`src/rtl/freq_ratio_meter.sv`:
```
// freq_ratio_meter: measures period/high time of sig_in in clk_in cycles, with lock and timeout.
// Optional input synchronizer enabled by defining FREQ_RATIO_METER_SYNC_EN.
module freq_ratio_meter #(
   parameter int CNT_W    = 8,
   parameter int LOCK_CNT = 3,
   parameter int TIMEOUT  = 255
) (
   input  logic             clk_in,
   input  logic             rst_n,
   input  logic             sig_in,
   output logic [CNT_W-1:0] period_out,
   output logic [CNT_W-1:0] high_out,
   output logic             meas_valid,
   output logic             locked,
   output logic             timeout
);
   typedef enum logic {WAIT, MEAS} state_t;
   localparam logic [CNT_W-1:0] CNT_MAX = '1;
   localparam logic [CNT_W-1:0] TO_V    = CNT_W'(TIMEOUT);
   localparam logic [3:0]       LC      = 4'(LOCK_CNT);

   state_t           state_q, state_d;
   logic             s, s_d_q, rise;
   logic [CNT_W-1:0] cnt_q, cnt_d, hcnt_q, hcnt_d, period_q, period_d, high_q, high_d;
   logic [3:0]       match_q, match_d;
   logic             valid_q, valid_d, locked_q, locked_d, timeout_q, timeout_d;

`ifdef FREQ_RATIO_METER_SYNC_EN
   logic [1:0] sync_q, sync_d;
   // two-flop synchronizer ahead of edge detection
   always_comb sync_d = {sync_q[0], sig_in};
   always_ff @(posedge clk_in or negedge rst_n)
      if (!rst_n) sync_q <= '0;
      else        sync_q <= sync_d;
   assign s = sync_q[1];
`else
   assign s = sig_in;
`endif

   assign rise = s & ~s_d_q;

   // next-state: measurement on each rise, counting between rises, timeout back to WAIT
   always_comb begin
      state_d   = state_q;
      cnt_d     = cnt_q;
      hcnt_d    = hcnt_q;
      period_d  = period_q;
      high_d    = high_q;
      match_d   = match_q;
      valid_d   = 1'b0;
      timeout_d = rise ? 1'b0 : timeout_q;
      if (rise) begin
         cnt_d   = CNT_W'(1);
         hcnt_d  = CNT_W'(1);
         state_d = MEAS;
         if (state_q == MEAS) begin
            period_d = cnt_q;
            high_d   = hcnt_q;
            valid_d  = 1'b1;
            // a zero match count marks the first measurement after WAIT
            match_d  = (match_q != 4'd0 && cnt_q == period_q) ?
                       ((match_q == LC) ? LC : match_q + 4'd1) : 4'd1;
         end
      end else if (state_q == MEAS) begin
         if (cnt_q == TO_V) begin
            timeout_d = 1'b1;
            match_d   = 4'd0;
            state_d   = WAIT;
         end else begin
            cnt_d  = (cnt_q == CNT_MAX) ? cnt_q : cnt_q + CNT_W'(1);
            hcnt_d = (s && hcnt_q != CNT_MAX) ? hcnt_q + CNT_W'(1) : hcnt_q;
         end
      end
      locked_d = (match_d == LC);
   end

   // state and result registers
   always_ff @(posedge clk_in or negedge rst_n) begin
      if (!rst_n) begin
         state_q   <= WAIT;
         s_d_q     <= 1'b0;
         cnt_q     <= '0;
         hcnt_q    <= '0;
         period_q  <= '0;
         high_q    <= '0;
         match_q   <= '0;
         valid_q   <= 1'b0;
         locked_q  <= 1'b0;
         timeout_q <= 1'b0;
      end else begin
         state_q   <= state_d;
         s_d_q     <= s;
         cnt_q     <= cnt_d;
         hcnt_q    <= hcnt_d;
         period_q  <= period_d;
         high_q    <= high_d;
         match_q   <= match_d;
         valid_q   <= valid_d;
         locked_q  <= locked_d;
         timeout_q <= timeout_d;
      end
   end

   assign period_out = period_q;
   assign high_out   = high_q;
   assign meas_valid = valid_q;
   assign locked     = locked_q;
   assign timeout    = timeout_q;
endmodule

```
`config.mk`:
```
export PLATFORM = asap7
export DESIGN_NAME = freq_ratio_meter
export DESIGN_NICKNAME = d
export VERILOG_FILES = /design/src/rtl/freq_ratio_meter.sv
export SDC_FILE = /design/constraint.sdc
export NUM_CORES = 1
export LEC_CHECK = 0
export ABC_AREA = 1
export BUFFER_PORTS_ARGS = -buffer_cell BUFx2_ASAP7_75t_R
export CAP_MARGIN = 20
export CORE_UTILIZATION = 40
export CORNER = BC
export DETAILED_ROUTE_END_ITERATION = 7
export PLACE_DENSITY = 0.66
export SLEW_MARGIN = 25
export SYNTH_ARGS = -nofsm -noshare
export SYNTH_HDL_FRONTEND = slang
export SYNTH_SLANG_ARGS = --single-unit
export TNS_END_PERCENT = 5
```
`constraint.sdc`:
```
# times in ps, capacitances in fF
create_clock -name clk_in -period 180 [get_ports clk_in]
set_clock_uncertainty 5 [all_clocks]
set_input_delay 18 -clock clk_in [delete_from_list [all_inputs] [get_ports clk_in]]
set_output_delay 18 -clock clk_in [all_outputs]
set_load 2 [all_outputs]
```
# Word-level counts from Yosys, hierarchy flattened
# Index checks and enable logic that the tools add are counted.
dict set report totals {
  regBits 41
  in_bits 3
  output_inout_bits 19
  word_cells 51
}
dict set report op_classes {
  add_sub_neg 3
  n_eq_ne 6
  mux 22
  bitwise_logic 2
  reduce_logical 8
}
# operator count
set op_table {}
lappend op_table {{$mux W8} 7}
lappend op_table {{$mux W4} 6}
lappend op_table {{$add A8 B1 Y8 const B} 2}
lappend op_table {{$mux W1} 9}
lappend op_table {{$eq A4 B2 Y1 const B} 2}
lappend op_table {{$eq A8 B8 Y1} 1}
lappend op_table {{$eq A8 B8 Y1 const B} 1}
lappend op_table {{$ne A8 B8 Y1 const B} 1}
lappend op_table {{$add A4 B1 Y4 const B} 1}
lappend op_table {{$reduce_and A2 Y1} 2}
lappend op_table {{$reduce_bool A2 Y1} 2}
lappend op_table {{$reduce_bool A4 Y1} 1}
lappend op_table {{$reduce_and A3 Y1} 1}
lappend op_table {{$logic_and A1 B1 Y1} 2}
lappend op_table {{$ne A2 B2 Y1 const B} 1}
lappend op_table {{$and A1 B1 Y1} 1}
lappend op_table {{$not A1 Y1} 1}

# Longest topological paths before layout
# Gate-level depths: netlist of run 1.
dict set report logic_depth {
  depth_word 6
  ltp_mapped 9
  ltp_nobuf 9
}

# Worst setup path after synthesis of run 1
# No wires, ideal clock.
dict set report synth_path {
  kind {reg2reg}
  startpoint {register cnt_q[2]}
  endpoint {register hcnt_q[0]}
  setup_time_ps 15.1
  arrival_ps 181.9
  required_time_ps 159.9
  slack_ps -22.0
  stages_incl_launch_ff 8
  n_path_buf 1
  period_less_slack_ps 202.0
  cell_sequence {DFFASRHQNx1 > NOR3x2 > NAND3x2 > OAI21x1 > NOR2x2 > AOI21x1 > BUFx12f > OAI21x1}
}
dict set report synth_between {
  elab_chain_len 3
}
# item line
set synth_rtl {}
lappend synth_rtl {{from (decl)} 24} ;# logic [CNT_W-1:0] cnt_q, cnt_d, hcnt_q, hcnt_d, period_q, period_d, high_q, high_d;
lappend synth_rtl {{from (signal assigned)} 93} ;# cnt_q <= cnt_d;
lappend synth_rtl {{$eq A8 B8 Y1} 65} ;# if (cnt_q == TO_V) begin
lappend synth_rtl {{$ne A2 B2 Y1 (no line)} n/a}
lappend synth_rtl {{$reduce_and A3 Y1 (no line)} n/a}
lappend synth_rtl {{to (signal assigned)} 94} ;# hcnt_q <= hcnt_d;
lappend synth_rtl {{to (decl)} 24}
# No other way between the ends.
# A chain may end at the register's enable or synchronous reset.

# Worst setup path in the final report of run 1
dict set report layout_path {
  startpoint {register cnt_q[4]}
  endpoint {register locked_q, in the netlist locked}
}
dict set report layout_between {
  elab_chain_len 6
  elab_cells_between_ends 9
  cone_classes {3 x eq/ne; 5 x mux; 1 x reduce/logical}
}
# item line
set layout_rtl {}
lappend layout_rtl {{$eq A8 B8 Y1} 61} ;# match_d = (match_q != 4'd0 && cnt_q == period_q) ?
lappend layout_rtl {{$logic_and A1 B1 Y1} 61}
lappend layout_rtl {{$mux W4} 61}
lappend layout_rtl {{$mux W4} 56} ;# if (state_q == MEAS) begin
lappend layout_rtl {{$mux W4 *} 52} ;# if (rise) begin
lappend layout_rtl {{$eq A4 B2 Y1 *} 74} ;# locked_d = (match_d == LC);
lappend layout_rtl {{net locked_d} 26} ;# logic valid_q, valid_d, locked_q, locked_d, timeout_q, timeout_d;
lappend layout_rtl {{to (signal assigned)} 99} ;# locked_q <= locked_d;
lappend layout_rtl {{to (decl)} 26}
# The timed path passes the listed nets; every way through them passes the cells marked *.

==> metrics.txt, run 1 <==
Clock transition at path regs=around 27 ps; Switching Share=between 30% and 40%; IO buf count=21; TritonCTS buffer count=5; WL per Instance=1.33 um; DR iter-0 viols=33; synth-to-layout area growth=26.3%; Post-DRT Antenna Nets=0; FF-to-FF path depth=8; failing checks=negative setup slack; Slew Limit Fails=0; Pwr Density=22200 mW/mm^2; Residual DRC=0; Placeable Area=86.3 sq um; Setup TNS=-50.4 ps; number of global-route vias before repair=about 2200; Commonest cells post-synth=44 x INVx1, 41 x DFFASRHQNx1, 34 x NOR2x1; Synth Cell Area=35.6 sq um; worst endpoint data arrival time=approximately 210 ps; cell area after layout=45.0 sq um; Routed WL=approximately 570 um; f_max=5.31 GHz; grt ovf=0; Clock Tree Buf Depth=2; RSZ-0062 raised after global routing=yes; Worst Path Max Fanout=3; Std-Cell Rows=34; die boundary height=11.4 um; layout net count=360; Via density=5.36; die area=131 sq um; diode count=0; cell count after synthesis=~250; critical path class=reg -> reg; utilization after layout=52.2%; CP required=roughly 200 ps; Die X=11.4 um; period utilisation layout=105%; Synth area leaders=DFFASRHQNx1 44%, NOR2x1 8.3%, AO21x1 7.6%; share of the yosys chip area belonging to registers=43.6%; H-tree levels=2; total clock sinks=41; synthesis warning total=1; asr flop ratio synth=100%; via count=2285; r2r setup slk=-8 ps; status=finished with violations; Fin. Hold Viols=0; largest net degree at the start of global routing=42; Yosys top cell area share=43.6%; clk root buf=BUFx2; Crit. End Element=flip-flop; Pleak=0.0242 uW; first drt pass iteration count=2; MaxCap Viol Count=0; WL M2=243 um; final worst path period need=roughly 190 ps; P_sw=363 uW; global-route wire length before repair=1000 um; gr usage total=5.66%; Relative slew margins=between 50% and 60%; Yosys top cell by area=DFFASRHQNx1; CTS tree=done; Starting Density=about two fifths; M3 WL=between 200 and 300 um; most frequent cell after synthesis=INVx1; share of post-route cells with drive strength above 1=between 30% and 40%; dpl hpwl=435 um; register bit total from synthesis=41; DP Area=roughly 43 sq um; Netlist cell types=30; I/O pin count=22; Post-synth top flop=DFFASRHQNx1; post-route setup slack=-8.30 ps; # setup viols final=13; routability-driven placement congestion ratio=0.550; clock share of power=23.7%; Post-Syn Area per Cell=between 0.1 and 0.15 sq um; Reg power frac=between 30% and 40%; Worst VDD drop=4.41 mV; worst slew pin tran=133 ps; internal power=638 uW; critical path launch point type=flip-flop; worst hold path class=in -> async; M4 Routed Length=24 um; Clock Latency Late Sink=slightly below 40 ps; Comb power frac=41.3%
==> power groups by stage <==
stage / logic, uW / registers, uW / clock network [uW]
after floorplan: 289 / 361 / 0
after global placement: 399 / 358 / 0
after detailed placement: 400 / 359 / 0
after CTS: 417 / 350 / 241
after global routing: 435 / 353 / 251
final: 414 / 350 / 238
==> layout make-up <==
type	count	area (sq um)
tap	68	1.98
timing repair buffer	68	5.72
sequential	41	15.5
multi-input combinational	154	17.0
tie	41	1.79
fill	484	41.2
clock buffer	8	0.948
inverter	46	2.06
==> metrics by stage <==
step / setup slack [ps] / std cells / hold WS (ps) / total power [uW]
after CTS: -8.29 / 426 / 9.05 / 1010
after detailed placement: -9.76 / 412 / 32.9 / 758
final: -8.30 / 426 / 7.19 / 1000
after floorplan: -22.0 / 292 / -3.90 / 650
after global placement: -9.45 / 412 / 33.3 / 757
after global routing: -15.0 / 426 / 8.82 / 1040
==> state kept, by name (all words and copies together) (netlist names) <==
name	cells
cnt_q	8
hcnt_q	8
high_out	8
period_out	8
match_q	4
locked	1
meas_valid	1
s_d_q	1
state_q	1
timeout	1
==> cell families (layout without fill, tap and decap cells) <==
logic type      count (synthesis)  count (layout)  synth area share (%)
other cells                     1              41                 0.123
xor+xnor                       15              15                  6.75
buf+inv                        56             122                  8.96
compound gates                 56              56                  15.9
flops                          41              41                  43.6
simple gates                   83              83                  24.7
==> routing by layer <==
layer | GRT usage (%) | vias to the layer above | share of wire (%)
M4 | 1.68 | 20 | 4.2
M2 | 12.7 | 1267 | 43
M5 | 1.46 | 0 | 2.1
M6 | 0 | 0 | 0
M1 | - | 939 | -
M7 | 0 | - | 0
M3 | 11.7 | 59 | 51
==> critical path: stages, from the launching register on <==
cell and delay [ps]:
DFFASRHQNx1 54, BUFx3 18, XNOR2x2 26, AND3x1 13, NAND2x1 15, OAI21x1 12, AOI21x1 14, NAND2x1 8
NOR2x1 8
==> final timing paths <==
check / from / end
setup / recovery: cnt_q[4] / locked
hold / removal: rst_n / match_q[2]
setup reg to reg: cnt_q[4] / locked
hold reg to reg: timeout / timeout
max in group asynchronous: rst_n / period_out[0]
min in group clk_in: sig_in / s_d_q
==> cells in the final DEF, fill, tap and decap left out <==
master,count
OR4x1,1
DFFASRHQNx1,41
AOI211x1,1
AO21x1,31
INVx3,1
TIEHIx1,41
INVx1,44
OA21x2,1
BUFx12,1
NAND3x1,5
AND3x1,5
NAND2x2,5
NOR3x1,3
BUFx6f,2
BUFx3,42
BUFx8,2
NOR3x2,1
NOR2x1,33
AND2x2,5
AND2x4,1
XNOR2x2,4
AOI21x1,10
OR2x2,1
OAI21x1,13
NAND3x2,1
NAND2x1,17
NOR2x2,5
INVx2,1
XOR2x2,11
BUFx2,29
==> repair_timing <==
action | in CTS | in global routing
pin swaps | 10 | 5
setup endpoints to repair | 14 | 15
hold buffers | 3 | 0
setup buffers | 3 | 0
hold endpoints to repair | 24 | 0
gates cloned | 0 | 0
gates resized for setup | 2 | 0
(Power assumes the default switching activity.)
==> run 2, diff against run 1 <==
Settings changed: BUFFER_PORTS_ARGS -buffer_cell BUFx2_ASAP7_75t_R to -buffer_cell BUFx3_ASAP7_75t_R, CORE_UTILIZATION 40 to 50, PLACE_DENSITY 0.66 to 0.78.
==> run 2 against run 1 <==
Wire length up 3.0%. Power is 3.9% lower. Utilization is 14 points higher. Non-clock buffer count grew 1. Sequential power about the same. Die area shrank 17%. Sequential cell count unchanged. Sequential share of layout area hardly changed. First-iteration DRC count is 42% higher. Critical path type unchanged. The flow still finishes with violations (negative setup slack). Clock-buffer cell count is 1 lower. Critical path depth stayed put.
==> metrics.txt, run 2 (synthesized netlist as in run 1, its figures left out) <==
Placeable Area=67.8 sq um (-21%); most frequent CP cell=NAND2x1; cell area after layout=45.0 sq um (about the same); CP required=201 ps (about the same); worst endpoint data arrival time=212 ps (+2 ps); largest net degree at the start of global routing=42 (unchanged); I/O pin count=22 (unchanged); via count=2365 (+3.5%); f_max=5.24 GHz (-1.2%); DP Area=43.5 sq um (+0.10%); MaxCap Viol Count=0 (unchanged); die boundary height=10.4 um (-8.7%); grt ovf=0 (unchanged); Routed WL=585 um (+3.0%); CP max-delay cell=DFFASRHQNx1; WL M2=218 um (-10%); total power draw=962 uW (-3.9%); first drt pass iteration count=3 (+1); Setup WS pre-CTS=-7.48 ps (+2.28 ps); routability-driven placement congestion ratio=0.538 (-2.2%); TritonCTS buffer count=5 (unchanged); Starting Density=52.6% (+11 points); Clock Latency Late Sink=41 ps (about the same); synth-to-layout area growth=26.3% (about the same); Worst Path Max Fanout=3 (unchanged); number of global-route vias before repair=2281 (+1.7%); Slew Limit Fails=0 (unchanged); H-tree levels=2 (unchanged); FF-to-FF path depth=8 (unchanged); gr usage total=7.06% (+1.4 points); Clock Tree Buf Depth=2 (unchanged); Setup TNS=-59.5 ps (-9.10 ps); layout net count=361 (+0.28%); Clock transition at path regs=30 ps (+4 ps); die area=109 sq um (-17%); most common cell after layout, fill and taps aside=BUFx3; hold depth=4; clk root buf=BUFx2; RSZ-0062 raised after global routing=yes; DR iter-0 viols=47 (+42%); failing checks=negative setup slack; # setup viols final=14 (+1); Pwr Density=21400 mW/mm^2 (-3.9%); Hold WS=11.8 ps (+4.64 ps); Filler Cell Count=353 (-27%); commonest cells after routing, fill and taps aside=60 x BUFx3, 44 x INVx1, 41 x DFFASRHQNx1, 41 x TIEHIx1, 34 x NOR2x1; diode count=0 (unchanged); worst slew pin tran=138 ps (+4.39 ps); crit path cell chain=BUFx3, XNOR2x2, AND3x1, NAND2x1, OAI21x1, AOI21x1, NAND2x1, NOR2x1; Residual DRC=0 (unchanged); worst hold path class=in -> reg; Crit. End Element=flip-flop; r2r setup slk=-11 ps (-2 ps); Worst VDD drop=5.71 mV (+29%); Via density=5.64 (+5.2%); Pleak=0.0248 uW (+2.6%); post-route setup slack=-10.7 ps (-2.38 ps); Die X=10.4 um (-8.7%); final worst path period need=191 ps (+2.38 ps); WL per Instance=1.40 um (+4.7%); Std-Cell Rows=30 (-12%); global-route wire length before repair=1010 um (+0.60%); critical path launch point type=flip-flop; dpl hpwl=439 um (+0.83%); total clock sinks=41 (unchanged); M4 Routed Length=47 um (+96%); max incr delay on CP=56 ps (about the same); Post-DRT Antenna Nets=0 (unchanged); CTS tree=done; period utilisation layout=106% (+1.3 points); critical path class=reg -> reg; Relative slew margins=57.0% (-1.4 points); share of post-route cells with drive strength above 1=31.8% (+0.19 points); Fin. Hold Viols=0 (unchanged); M3 WL=304 um (+5.9%); status=finished with violations; IO buf count=21 (unchanged)
[run 2: timing repair]
action                                  4_1_cts  5_1_grt
endpoints found under the hold margin        47        0
endpoints found under the setup margin       13       16
hold buffers                                  5        0
pin swaps                                    10        3
resized for setup                             1        2
setup buffers                                 2        1
[run 2: metal layers]
metal / part of all wire [%] / GRT usage [%]
M4: 8.0 / 2.31
M5: 2.4 / 1.76
M6: 0 / 0
M7: 0 / 0
M3: 52 / 14.9
M2: 37 / 15.4
[run 2: final timing paths]
kind	endpoint	from
max in group asynchronous	high_out[1]	rst_n
max	locked	cnt_q[5]
min	s_d_q	sig_in
min in group asynchronous	period_out[3]	rst_n
min reg2reg	timeout	timeout
max reg2reg	locked	cnt_q[5]
[run 2: power breakdown]
group	total (uW)	switching (uW)	internal [uW]
combinational	425	213	213
clock	186	113	72.8
sequential	351	41.7	309
[run 2: critical path, delay by kind of cell, from the launching register on]
family	cells	cell delay [ps]
compound gates	2	25
flops	1	56
xor+xnor	1	27
buf+inv	1	19
simple gates	4	45
[run 2: cell type report]
cell class	count	area [sq um]	share of cell area [%]
well taps	60	1.75	3.89
flip-flops and latches	41	15.5	34.5
clock inverters	1	0.0729	0.162
clock buffers	7	0.612	1.36
multi-input cells	154	17.0	37.7
tie cells	41	1.79	3.98
inverters	46	2.06	4.57
repair buffers	69	6.20	13.8
[run 2: through the flow]
step                      std cells  util (%)
after global placement          403      64.2
after floorplan                 292         -
final                           419      66.4
after CTS                       418      66.1
after detailed placement        403      64.2
after global routing            419      66.4
